## src/rtl/protect_resp.sv

```systemverilog
// rtl/protect_resp.sv - HV/pulse fault-response controller with cooldown, auto-retry and lockout
// Optional pulse-width limiter: define PROTECT_RESP_PULSE_LIMIT_EN.
module protect_resp #(
    parameter logic [23:0] HOLD_CYC  = 24'd1000000,
    parameter logic [3:0]  MAX_RETRY = 4'd3,
    parameter logic [7:0]  MAX_PULSE = 8'd200
) (
    input  logic       clk,
    input  logic       reset_n,
    input  logic       protect_en,
    input  logic       SensorOK_en,
    input  logic       pulse_req,
    input  logic       fault_clr,
    output logic       hv_on,
    output logic       pulse_gate,
    output logic       fault_latched,
    output logic [1:0] fault_code,
    output logic [3:0] retry_cnt,
    output logic [2:0] state_o
);

    typedef enum logic [2:0] {
        IDLE = 3'd0,
        RUN  = 3'd1,
        TRIP = 3'd2,
        COOL = 3'd3,
        LOCK = 3'd4
    } state_t;

    // HOLD_CYC of zero behaves as one healthy cycle
    localparam logic [23:0] HOLD_LAST = (HOLD_CYC == 24'd0) ? 24'd0 : HOLD_CYC - 24'd1;

    state_t      state, state_n;
    logic [23:0] cnt, cnt_n;
    logic        hv_n, gate_n, lat_n;
    logic [1:0]  code_n;
    logic [3:0]  retry_n;
    logic        healthy;
    logic        gate_ok;

    assign healthy = ~protect_en & SensorOK_en;
    assign state_o = state;

`ifdef PROTECT_RESP_PULSE_LIMIT_EN
    logic [7:0] pcnt, pcnt_n;
    logic       blk, blk_n;

    assign gate_ok = pulse_req & ~blk & (pcnt < MAX_PULSE);

    always_comb begin
        pcnt_n = gate_n ? pcnt + 8'd1 : 8'd0;
        blk_n  = blk;
        if (!pulse_req)
            blk_n = 1'b0;
        else if (pcnt >= MAX_PULSE)
            blk_n = 1'b1;
    end

    always_ff @(posedge clk or negedge reset_n) begin
        if (!reset_n) begin
            pcnt <= 8'd0;
            blk  <= 1'b0;
        end else begin
            pcnt <= pcnt_n;
            blk  <= blk_n;
        end
    end
`else
    assign gate_ok = pulse_req;
`endif

    always_ff @(posedge clk or negedge reset_n) begin
        if (!reset_n)
            state <= IDLE;
        else
            state <= state_n;
    end

    always_comb begin
        state_n = state;
        cnt_n   = cnt;
        hv_n    = 1'b0;
        gate_n  = 1'b0;
        lat_n   = 1'b0;
        code_n  = fault_code;
        retry_n = retry_cnt;
        case (state)
            IDLE: begin
                if (!healthy) begin
                    cnt_n = 24'd0;
                end else if (cnt == HOLD_LAST) begin
                    state_n = RUN;
                    cnt_n   = 24'd0;
                    hv_n    = 1'b1;
                end else begin
                    cnt_n = cnt + 24'd1;
                end
            end
            RUN: begin
                if (!healthy) begin
                    state_n = TRIP;
                    cnt_n   = 24'd0;
                    code_n  = {~SensorOK_en, protect_en};
                    retry_n = (retry_cnt == 4'd15) ? 4'd15 : retry_cnt + 4'd1;
                end else begin
                    hv_n   = 1'b1;
                    gate_n = gate_ok;
                    // a full healthy hold in RUN forgives earlier trips
                    if (cnt == HOLD_LAST)
                        retry_n = 4'd0;
                    else
                        cnt_n = cnt + 24'd1;
                end
            end
            TRIP: begin
                cnt_n = 24'd0;
                if (retry_cnt > MAX_RETRY) begin
                    state_n = LOCK;
                    lat_n   = 1'b1;
                end else begin
                    state_n = COOL;
                end
            end
            COOL: begin
                if (!healthy) begin
                    cnt_n  = 24'd0;
                    code_n = {~SensorOK_en, protect_en};
                end else if (cnt == HOLD_LAST) begin
                    state_n = RUN;
                    cnt_n   = 24'd0;
                    hv_n    = 1'b1;
                end else begin
                    cnt_n = cnt + 24'd1;
                end
            end
            LOCK: begin
                cnt_n = 24'd0;
                lat_n = 1'b1;
                if (fault_clr && healthy) begin
                    state_n = IDLE;
                    lat_n   = 1'b0;
                    retry_n = 4'd0;
                    code_n  = 2'b00;
                end
            end
            default: begin
                state_n = IDLE;
                cnt_n   = 24'd0;
                code_n  = 2'b00;
                retry_n = 4'd0;
            end
        endcase
    end

    always_ff @(posedge clk or negedge reset_n) begin
        if (!reset_n) begin
            cnt           <= 24'd0;
            hv_on         <= 1'b0;
            pulse_gate    <= 1'b0;
            fault_latched <= 1'b0;
            fault_code    <= 2'b00;
            retry_cnt     <= 4'd0;
        end else begin
            cnt           <= cnt_n;
            hv_on         <= hv_n;
            pulse_gate    <= gate_n;
            fault_latched <= lat_n;
            fault_code    <= code_n;
            retry_cnt     <= retry_n;
        end
    end

endmodule

```

## config.mk

```make
export PLATFORM = asap7
export DESIGN_NAME = protect_resp
export DESIGN_NICKNAME = d
export VERILOG_FILES = /design/src/rtl/protect_resp.sv
export SDC_FILE = /design/constraint.sdc
export NUM_CORES = 1
export LEC_CHECK = 0
export ABC_AREA = 1
export BUFFER_PORTS_ARGS = -buffer_cell BUFx2_ASAP7_75t_R
export CAP_MARGIN = 5
export CELL_PAD_IN_SITES_DETAIL_PLACEMENT = 1
export CELL_PAD_IN_SITES_GLOBAL_PLACEMENT = 2
export CORE_MARGIN = 2
export CORE_UTILIZATION = 37
export CORNER = BC
export DETAILED_ROUTE_END_ITERATION = 16
export PLACE_DENSITY = 0.82
export SKIP_CTS_REPAIR_TIMING = 1
export SLEW_MARGIN = 20
export SYNTH_ARGS = -nofsm -noshare
export SYNTH_HDL_FRONTEND = slang
export SYNTH_SLANG_ARGS = --single-unit
```

## constraint.sdc

```tcl
# times in ps, capacitances in fF
create_clock -name clk -period 215 [get_ports clk]
set_input_delay 0 -clock clk [delete_from_list [all_inputs] [get_ports clk]]
set_output_delay 0 -clock clk [all_outputs]
set_load 2 [all_outputs]
```

Word level (Yosys, flattened, before mapping)
Index checks and enable logic that the tools add are counted.
Storage, ports and cells
  register bits: 36
  input port bits: 6
  word-level logic and storage cells: 65
Operators by class
  add/sub/neg operators: 2
  magnitude comparators: 1
  equality and inequality tests: 13
  mux-type cells: 28
  bitwise gates (word level): 5
  reductions and logical operators: 9
Operators with widths (number)
  2-to-1 mux 24 bit: 4
  case mux 24 bit (2 select lines): 1
  adder 24 x 1 -> 24 bit, second input constant: 1
  == test 24 x 20 -> 1 bit, second input constant: 1
  2-to-1 mux 4 bit: 4
  2-to-1 mux 3 bit: 5
  case mux 3 bit (4 select lines): 1
  case mux 4 bit (3 select lines): 1
  2-to-1 mux 1 bit: 7
  == test 3 x 2 -> 1 bit, second input constant: 2
  inequality test 2 bit, second input constant: 3
  inequality test 3 bit, second input constant: 2
  case mux 2 bit (3 select lines): 1
  AND reduction 3 bit: 2
  OR reduction 2 bit: 3
  adder 4 x 1 -> 4 bit, second input constant: 1
  == test 4 bit, second input constant: 1
  > comparator 4 x 2 -> 1 bit, second input constant: 1
  2-to-1 mux 2 bit: 2
  inequality test 2 x 1 -> 1 bit, second input constant: 2
  inverter 1 bit: 4
  case mux 1 bit (2 select lines): 2
  AND reduction 4 bit: 1
  == test 3 x 1 -> 1 bit, second input constant: 1
  5 further kinds: 5

Depth between registers and ports, before layout
Gate-level depths: netlist of the first run.
  word-level depth: 5
  mapped depth: 9

Least setup slack after synthesis of the first run
Ideal clock, no wire load.
  path kind: register to register
  from: register cnt[0]
  to: register cnt[10]
  library setup time: 15.1 ps
  arrival time: 193.9 ps
  data required time: 199.9 ps
  path slack: 6.0 ps
  stages on the path, launching flop included: 10
  path buffers: 1
  period minus slack after synthesis: 209.0 ps
  path through: DFFASRHQNx1 NOR2x2 NAND2x2 INVx4 NAND2x2 NOR2x2 AOI21x1 AOI21x1 BUFx12f NOR3x2
On the way
  longest elaborated chain between the ends: 4
Ends and longest elaborated chain
  start, declared: line 34  | logic [23:0] cnt, cnt_n;
  start signal, assigned: line 164  | cnt <= cnt_n;
  adder 24 x 1 -> 24 bit or == test 24 x 20 -> 1 bit (tied branches)
  2-to-1 mux 24 bit, on equally long branches: line 109, 91, 128
  2-to-1 mux 24 bit, on equally long branches: line 100, 89
  case mux 24 bit (2 select lines): line 87  | case (state)
Several ways; a longest one is shown, not always the timed one. The select of a mux whose other input is x is not followed.
A chain may end at the register's enable or synchronous reset.

Worst setup path in the final report of the first run
  from: register cnt[0]
  to: register cnt[15]
The elaborated chain is that of the path after synthesis.

==> flow_summary.toml, run 1 <==
[flow_run]
cap_violations = 0

[layout]
final_cells = 438
fillCellCount = 676
drive_gt1_frac = 0.291
areaGrowthSynthToFinish_pct = 19.4
n_antenna_cell = 0
layout.nets = 369

[drt]
drtIter0Drc = 49
wl_per_cell_um = 1.60
wirelength_m2_um = 314
drt-total-wl_um = 699
ant_nets = 0
m3_length_um = 342
num_vias = 2505
vias_per_cell = 5.72
routed-wl-m4_um = 31
drc = 0
dr.pass1.iters = 2

[synthesis]
synth_common_cells = "43 x NAND2x1, 36 x DFFASRHQNx1, 36 x NOR2x1"
ys_warn_count = 1
synthArstFlopShare = 1.00
synth.avg_cell_area_sq_um = 0.136
ys.flop_type = "DFFASRHQNx1"
synth_xor_xnor_area_share = 0.0293
synthSimpleGateAreaFrac = 0.413
yosysMostFrequentCell = "NAND2x1"
synthAdderAreaFrac = 0
synth_top_area_frac = 0.356
synth_comb_area_leader = "simple AND/OR/NAND/NOR gates"
ys_seq_area_frac = 0.356
yosysTopAreaCell = "DFFASRHQNx1"
synth-seq-cells = 36
synth.distinct_cells = 32
netlist_instances = 282
synth-compound-area-share = 0.127
synthTopCellsByArea = "DFFASRHQNx1 36%, NAND2x1 9.8%, NOR2x1 8.2%"
synth_area_sq_um = 38.3

[cts]
cts.clk_slew.worst_paths_ps = 28
clockBufferDepth = 2
cts_sinks = 36
insertion_delay_ps = 40
cts.root.buffer_cell = "BUFx2"
h-tree-depth = 2
numCtsBuffers = 5
cts_tree = "built"

[timing]
tightest_slew_ps = 124
fin_crit_ps = 205
rsz0062_at_grt = "false"
fin_tns_setup_ps = 0
fin_skew_ps = 4.24
drv_slew = 0
slew_headroom = 0.612
finalSetupViolations = 0
hold_viol = 3
fin_hold_ws_ps = -1.95
finalCritPeriodShare = 0.955
fmax_ghz = 4.87

[worst_setup_path]
crit_chain = "NOR2x2 > NAND2x2 > INVx4 > NAND2x2 > NOR2x2 > AOI21x1 > AOI21x1 > BUFx6f > NOR3x2"
critPathMaxFanout = 12
crit_family = "simple AND/OR/NAND/NOR gates"
crit_buf_inv = 2
criticalPathCategory = "flip-flop to flip-flop"
critPathLaunchType = "flip-flop"
slowest_stage = "DFFASRHQNx1"
worstPathArrival_ps = 231
crit_required_ps = 241
slowest_delay_ps = 51
cp-end-kind = "flip-flop"

[floorplanning]
io_pins = 18
dieHeight_um = 14.2
fp.dieW_um = 14.2
start_util = 0.380
core_area_sq_um = 101
rows = 37
die_area_sq_um = 201

[global_routing]
grt_pass1_vias = 2407
grt_pass1_wl_um = 1170
grt_use_total = 0.0445
overflow = 0
grt_max_degree = 37

[run_status]
status = "complete, but fails checks"
failed_checks = "hold timing"

[placed_design]
dpl.cell_count = 417
gp_congestion = 0.530
numPortBuffers = 17
hpwl_um = 546

[hold_path]
min_path_type = "primary input to async pin"

[power]
ir_worst_vdd_mv = 3.37
cellLeakagePower_uw = 0.0236
p_per_area_nw_per_um2 = 8320
[placed cells by master (no fill, tap or decap), types with 11 or more instances in the layout]
cell type / n
BUFx3: 14
BUFx2: 34
NOR2x2: 15
NAND2x1: 43
AO21x1: 11
OAI21x1: 24
DFFASRHQNx1: 36
NOR2x1: 35
TIEHIx1: 36
INVx1: 35
[routing by layer]
metal,global-route usage,share of wire
M7,0,0
M5,0.0102,0.014
M4,0.00997,0.044
M6,0,0
M2,0.109,0.45
M3,0.0870,0.49
[flip-flops by register name, summed over array words and instances, names as in the netlist]
signal / cells
retry_cnt: 4
fault_latched: 1
state_o: 3
cnt: 24
fault_code: 2
pulse_gate: 1
hv_on: 1
[final cells by class]
cell class              instances  area [sq um]  share of cell area
flip-flops and latches         36          13.6               0.298
clock buffers                   8          1.01              0.0220
well taps                      74          2.16              0.0472
inverters                      42          1.98              0.0434
tie cells                      36          1.57              0.0344
multi-input cells             198          21.9               0.478
repair buffers                 44          3.48              0.0762
[cells by family (layout without fill, tap and decap cells)]
family,Yosys count,count (layout)
buffers and inverters,47,94
xor gates and xnor gates,7,7
AOI/OAI and AO/OA,45,45
and+or+nand+nor,146,146
DFF,36,36
other,1,36
[worst reg2reg max path, stage delays in order, from the launching register on]
cell and delay (ps):
DFFASRHQNx1 51, NOR2x2 17, NAND2x2 26, INVx4 11
NAND2x2 12, NOR2x2 10, AOI21x1 11, AOI21x1 13
BUFx6f 26, NOR3x2 16
[path summary, 6_finish.rpt]
kind | cells past startpoint | end | slack [ps] | start
max in group asynchronous | 3 | cnt[9]$_DFFE_PN0P_ | 185 | reset_n
worst min-delay path | 3 | cnt[23]$_DFFE_PN0P_ | -2 | reset_n
worst min register to register | 1 | fault_code[0]$_DFFE_PN0P_ | 39 | fault_code[0]$_DFFE_PN0P_
worst max-delay path | 9 | cnt[15]$_DFFE_PN0P_ | 10 | cnt[0]$_DFFE_PN0P_
worst max register to register | 9 | cnt[15]$_DFFE_PN0P_ | 10 | cnt[0]$_DFFE_PN0P_
min in group clk | 5 | state_o[2]$_DFFE_PN0P_ | 4 | fault_clr
[power by group]
part	switching, uW	internal [uW]
combinational	25.0	11.2
clock	89.0	115
sequential	1.47	139
total	115	265
[per-stage QoR]
stage / power (uW) / hold slack, ps / setup slack [ps] / util / instance area [sq um]
finish: 381 / -1.95 / 9.78 / 0.453 / 45.7
global placement: 177 / 11.8 / 12.3 / 0.433 / 43.7
floorplan: 169 / -16.9 / 6.02 / - / 39.8
CTS: 379 / -32.2 / 3.24 / 0.443 / 44.7
global route: 392 / -0.286 / 2.61 / 0.453 / 45.7
detailed placement: 177 / 12.3 / 6.95 / 0.433 / 43.7
(Power assumes the default switching activity.)
==> run 2, diff against run 1 <==
--- a/config.mk
+++ b/config.mk
@@ -5,16 +5,15 @@
 export SDC_FILE = /design/constraint.sdc
 export NUM_CORES = 1
 export LEC_CHECK = 0
-export ABC_AREA = 1
 export BUFFER_PORTS_ARGS = -buffer_cell BUFx2_ASAP7_75t_R
 export CAP_MARGIN = 5
 export CELL_PAD_IN_SITES_DETAIL_PLACEMENT = 1
 export CELL_PAD_IN_SITES_GLOBAL_PLACEMENT = 2
 export CORE_MARGIN = 2
-export CORE_UTILIZATION = 37
+export CORE_UTILIZATION = 41
 export CORNER = BC
 export DETAILED_ROUTE_END_ITERATION = 16
-export PLACE_DENSITY = 0.82
+export PLACE_DENSITY = 0.85
 export SKIP_CTS_REPAIR_TIMING = 1
 export SLEW_MARGIN = 20
 export SYNTH_ARGS = -nofsm -noshare
==> constraint.sdc (replaced) <==
# times in ps, capacitances in fF
create_clock -name clk -period 200 [get_ports clk]
set_input_delay 0 -clock clk [delete_from_list [all_inputs] [get_ports clk]]
set_output_delay 0 -clock clk [all_outputs]
set_load 2 [all_outputs]
==> run 2 against run 1 <==
The run ends with setup timing unresolved. Flip-flop and latch count did not move. Critical path depth fell by 4. Worst setup slack worse by 14 ps. Die area fell by 22%. Fmax is 0.38% higher. First-iteration DRC count up 140%. Critical path type unchanged. Register-to-register slack got worse by 14 ps. Combinational power rose to 3.8 times the previous value. Sequential power rose by 57%. Final area down 17%.
==> flow_summary.toml, run 2 <==
[cts]
cts.root.buffer_cell = "BUFx2"
cts_sinks = 36
numCtsBuffers = 5
clockBufferDepth = 2
insertion_delay_ps = 38
h-tree-depth = 2
cts_tree = "built"
cts.clk_slew.worst_paths_ps = 24

[drt]
wl_per_cell_um = 1.75
num_vias = 2208
vias_per_cell = 6.24
drc = 0
drt-total-wl_um = 620
drtIter0Drc = 118
ant_nets = 0
dr.pass1.iters = 3

[floorplanning]
start_util = 0.435
dieHeight_um = 12.5
core_area_sq_um = 68.2
die_area_sq_um = 157
rows = 30
io_pins = 18
fp.dieW_um = 12.5

[global_routing]
grt_max_degree = 37
grt_pass1_vias = 1936
overflow = 0
grt_pass1_wl_um = 949
grt_use_total = 0.0472

[layout]
seqCellArea_sq_um = 13.6
largest_register_ffs = 24
layout.nets = 300
areaGrowthSynthToFinish_pct = 28.1
layout_common_cells = "36 x BUFx2, 36 x DFFASRHQNx1, 36 x TIEHIx1"
drive_gt1_frac = 0.432
fillCellCount = 509
final_cells = 354
regMostFlops = "cnt"
n_antenna_cell = 0
multi_input_area_sq_um = 14.7

[synthesis]
ys_seq_area_frac = 0.459
synth.distinct_cells = 36
ys_warn_count = 1
yosysTopAreaCell = "DFFASRHQNx1"
synth.avg_cell_area_sq_um = 0.150
synth_common_cells = "36 x DFFASRHQNx1, 18 x INVx1, 18 x OR3x1"
ys.flop_type = "DFFASRHQNx1"
synth_top_area_frac = 0.459
synthTopCellsByArea = "DFFASRHQNx1 46%, XOR2x2 5.4%, OR3x1 5.3%"
yosysMostFrequentCell = "DFFASRHQNx1"
synthArstFlopShare = 1.00
synth-seq-cells = 36
synth_area_sq_um = 29.7
netlist_instances = 198

[run_status]
status = "complete, but fails checks"
failed_checks = "setup timing"

[worst_setup_path]
slowest_stage = "DFFASRHQNx1"
slowest_delay_ps = 52
critPathLaunchType = "flip-flop"
worstPathArrival_ps = 229
critPathMaxFanout = 7
cp-end-kind = "flip-flop"
crit_family = "simple AND/OR/NAND/NOR gates"
crit_chain = "OR4x1 > OR5x2 > OR3x1 > XOR2x2 > AO21x2"
criticalPathCategory = "flip-flop to flip-flop"
crit_buf_inv = 0
rr_worst_depth = 5
crit_required_ps = 225
path_depth = 5

[power]
cellLeakagePower_uw = 0.0213
total_power_uw = 518
ir_worst_vdd_mv = 3.36
p_per_area_nw_per_um2 = 13600

[timing]
fin_crit_ps = 204
tightest_slew_ps = 116
slew_headroom = 0.638
fmax_ghz = 4.89
drv_slew = 0
hold_viol = 0
finalSetupViolations = 6
rsz0062_at_grt = "true"
fin_ws_ps = -4.45
fin_hold_ws_ps = 3.14
finalCritPeriodShare = 1.02
fin_skew_ps = 3.65

[hold_path]
holdPathStages = 4
min_path_type = "primary input to flip-flop"

[placed_design]
numPortBuffers = 17
dpl.cell_count = 327
gp_congestion = 0.535
hpwl_um = 445

[flow_run]
cap_violations = 0
==> run 2: worst register-to-register path: stages (launching register included) <==
cell and delay [ps]:
DFFASRHQNx1 52, OR4x1 32, OR5x2 43, OR3x1 26
XOR2x2 24, AO21x2 14
==> run 2: kinds of logic after synthesis <==
kind of cell	count (synthesis)	share of synthesized area
simple gates	74	0.238
other cells	1	0.00147
fa+ha+maj	1	0.00442
buf+inv	26	0.0515
flops	36	0.459
compound gates	50	0.191
xor+xnor	10	0.0540
==> run 2: per-layer routing <==
layer  vias up  part of all wire  track usage  wire (um)
M1         857                 -            -          -
M6           0                 0            0          0
M2        1258              0.42        0.114        258
M3          76              0.49       0.0872        302
M4          17             0.069       0.0153         43
M7           -                 0            0          0
M5           0             0.026       0.0135         16
==> run 2: path summary, 6_finish.rpt <==
kind / start / end / slack, ps
min in group asynchronous: reset_n / cnt[16]$_DFFE_PN0P_ / 12
setup / recovery: cnt[12]$_DFFE_PN0P_ / cnt[18]$_DFFE_PN0P_ / -4
hold reg to reg: fault_code[0]$_DFFE_PN0P_ / fault_code[0]$_DFFE_PN0P_ / 49
hold / removal: SensorOK_en / fault_code[1]$_DFFE_PN0P_ / 3
setup reg to reg: cnt[12]$_DFFE_PN0P_ / cnt[18]$_DFFE_PN0P_ / -4
max in group asynchronous: reset_n / cnt[13]$_DFFE_PN0P_ / 135
==> run 2: area by class of cell <==
class                      count  share of cell area
inverter                      18              0.0207
clock buffer                   7              0.0176
tie                           36              0.0414
tap                           60              0.0460
multi-input combinational    136               0.387
timing repair buffer          61               0.129
sequential                    36               0.359
==> run 2: through the flow <==
| step | TNS (ps) | cell area (sq um) | utilization | setup slack (ps) |
|---|---|---|---|---|
| 2_1_floorplan | -21.5 | 31.4 | - | -3.04 |
| 3_3_place_gp | -3.10 | 35.8 | 0.524 | -1.55 |
| 3_5_place_dp | -10.8 | 35.8 | 0.524 | -2.65 |
| 4_1_cts | -37.8 | 36.5 | 0.534 | -7.48 |
| 5_1_grt | -47.8 | 38.1 | 0.558 | -7.70 |
| 6_report | -8.67 | 38.1 | 0.558 | -4.45 |
==> run 2: power by group <==
group | total [uW] | switching (uW) | internal, uW
Clock | 160 | 86.4 | 73.8
Sequential | 220 | 28.4 | 191
Combinational | 138 | 69.4 | 68.1
Total | 518 | 184 | 333
==> run 3, diff against run 2 <==
--- a/config.mk
+++ b/config.mk
@@ -5,15 +5,16 @@
 export SDC_FILE = /design/constraint.sdc
 export NUM_CORES = 1
 export LEC_CHECK = 0
-export BUFFER_PORTS_ARGS = -buffer_cell BUFx2_ASAP7_75t_R
+export BUFFER_PORTS_ARGS = -buffer_cell BUFx3_ASAP7_75t_R
 export CAP_MARGIN = 5
 export CELL_PAD_IN_SITES_DETAIL_PLACEMENT = 1
 export CELL_PAD_IN_SITES_GLOBAL_PLACEMENT = 2
 export CORE_MARGIN = 2
-export CORE_UTILIZATION = 41
+export CORE_UTILIZATION = 43
 export CORNER = BC
+export CTS_BUF_LIST = BUFx8_ASAP7_75t_R
 export DETAILED_ROUTE_END_ITERATION = 16
-export PLACE_DENSITY = 0.85
+export PLACE_DENSITY = 0.88
 export SKIP_CTS_REPAIR_TIMING = 1
 export SLEW_MARGIN = 20
 export SYNTH_ARGS = -nofsm -noshare
==> run 3 against run 2 <==
The flow still finishes with violations (setup timing). Power is 15% higher. Cell count shrank 0.28%. Register-to-register slack about the same.
==> flow_summary.toml, run 3 (same netlist as run 2, synthesis figures left out) <==
[worst_setup_path]
crit_required_ps = 223
slowest_stage = "DFFASRHQNx1"
rr_worst_depth = 5
critPathLaunchType = "flip-flop"
r2r-end = "cnt[18]$_DFFE_PN0P_"
r2r_slack_ps = -4
cp-end-kind = "flip-flop"
crit_chain = "OR4x1 > OR5x2 > OR3x1 > XOR2x2 > AO21x2"
rr_startpoint = "cnt[10]$_DFFE_PN0P_"
critPathMaxFanout = 7
worstPathArrival_ps = 227
criticalPathCategory = "flip-flop to flip-flop"
slowest_delay_ps = 51

[cts]
h-tree-depth = 2
insertion_delay_ps = 36
cts_tree = "built"
cts.root.buffer_cell = "BUFx8"
clockBufferDepth = 2
numCtsBuffers = 5
cts_sinks = 36
cts.clk_slew.worst_paths_ps = 11

[timing]
rsz0062_at_grt = "true"
fin_skew_ps = 2.04
fin_ws_ps = -4.22
finalCritPeriodShare = 1.02
drv_slew = 0
fmax_ghz = 4.90
tightest_slew_ps = 121
slew_headroom = 0.622
fin_tns_setup_ps = -17.6
fin_crit_ps = 204
finalSetupViolations = 6
hold_viol = 0

[power]
seqPwrFrac = 0.372
p_per_area_nw_per_um2 = 15400
p_comb_frac = 0.242
netSwitchingFraction = 0.320
p_clk_frac = 0.386
cellLeakagePower_uw = 0.0227
p_int_uw = 406
total_power_uw = 596
ir_worst_vdd_mv = 4.36
power.switching_uw = 190

[layout]
layout.nets = 298
final_common_cell = "BUFx3"
layout_common_cells = "48 x BUFx3, 36 x DFFASRHQNx1, 36 x TIEHIx1"
drive_gt1_frac = 0.423
n_antenna_cell = 0
regMostFlops = "cnt"
postLayoutCellArea_sq_um = 38.8
areaGrowthSynthToFinish_pct = 30.5
largest_register_ffs = 24

[placed_design]
dpl_cell_area_sq_um = 36.1
hpwl_um = 455
numPortBuffers = 17
dp_slack_ps = -4.62
gp_congestion = 0.576

[drt]
dr.pass1.iters = 3
drtIter0Drc = 93
wl_per_cell_um = 1.76
drc = 0
ant_nets = 0
num_vias = 2204
vias_per_cell = 6.24
drt-total-wl_um = 620

[global_routing]
overflow = 0
grt_use_total = 0.0498
grt_pass1_wl_um = 989
grt_max_degree = 37
use_m4 = 0.0175
use_m3 = 0.0946
grt_busiest_layer = "M2"
gr-usage-m2 = 0.118
grt_pass1_vias = 2052

[floorplanning]
rows = 30
io_pins = 18
fp.dieW_um = 12.3
start_util = 0.447
dieHeight_um = 12.3
core_area_sq_um = 66.5
die_area_sq_um = 152

[flow_run]
cap_violations = 0

[hold_path]
min_path_type = "primary input to async pin"

[run_status]
status = "complete, but fails checks"
failed_checks = "setup timing"
## run 3: cell type report
class / instances / area, sq um
clock buffers: 6 / 1.05
clock inverters: 2 / 0.0875
fillers: 470 / 27.7
inverters: 18 / 0.787
multi-input cells: 136 / 14.7
flip-flops and latches: 36 / 13.6
well taps: 60 / 1.75
tie cells: 36 / 1.57
repair buffers: 59 / 5.15
## run 3: worst max-delay path by stage
stage	from	end	slack, ps	depth (start not counted)
after global placement	cnt[10]$_DFFE_PN0P_	cnt[18]$_DFFE_PN0P_	-3	5
after CTS	cnt[10]$_DFFE_PN0P_	cnt[18]$_DFFE_PN0P_	-6	5
after global routing	cnt[10]$_DFFE_PN0P_	cnt[19]$_DFFE_PN0P_	-6	5
after floorplan	cnt[0]$_DFFE_PN0P_	cnt[14]$_DFFE_PN0P_	-3	5
final	cnt[10]$_DFFE_PN0P_	cnt[18]$_DFFE_PN0P_	-4	5
after detailed placement	cnt[11]$_DFFE_PN0P_	cnt[18]$_DFFE_PN0P_	-5	5
## run 3: routing by layer
metal / routed length, um / share of wire
M7: 0 / 0
M6: 0 / 0
M5: 19 / 0.031
M4: 39 / 0.063
M3: 304 / 0.49
M2: 257 / 0.41
## run 3: power groups by stage
| stage | combinational, uW | clock, uW | sequential, uW |
|---|---|---|---|
| CTS | 141 | 233 | 222 |
| global placement | 140 | 0 | 226 |
| finish | 144 | 230 | 222 |
| global route | 154 | 243 | 224 |
| detailed placement | 141 | 0 | 226 |
| floorplan | 108 | 0 | 216 |
## run 3: stage by stage
stage | std cells | utilization | hold slack, ps
2_1_floorplan | 233 | - | -16.9
3_3_place_gp | 326 | 0.542 | 12.9
3_5_place_dp | 326 | 0.542 | 12.2
4_1_cts | 334 | 0.559 | -25.2
5_1_grt | 353 | 0.583 | 6.28
6_report | 353 | 0.583 | 2.72
## run 3: worst max-delay path: cells and delay by family (launching register included)
kind,cells,cell delay (ps)
and+or+nand+nor,3,100
DFF,1,51
xor gates and xnor gates,1,24
AOI/OAI and AO/OA,1,14
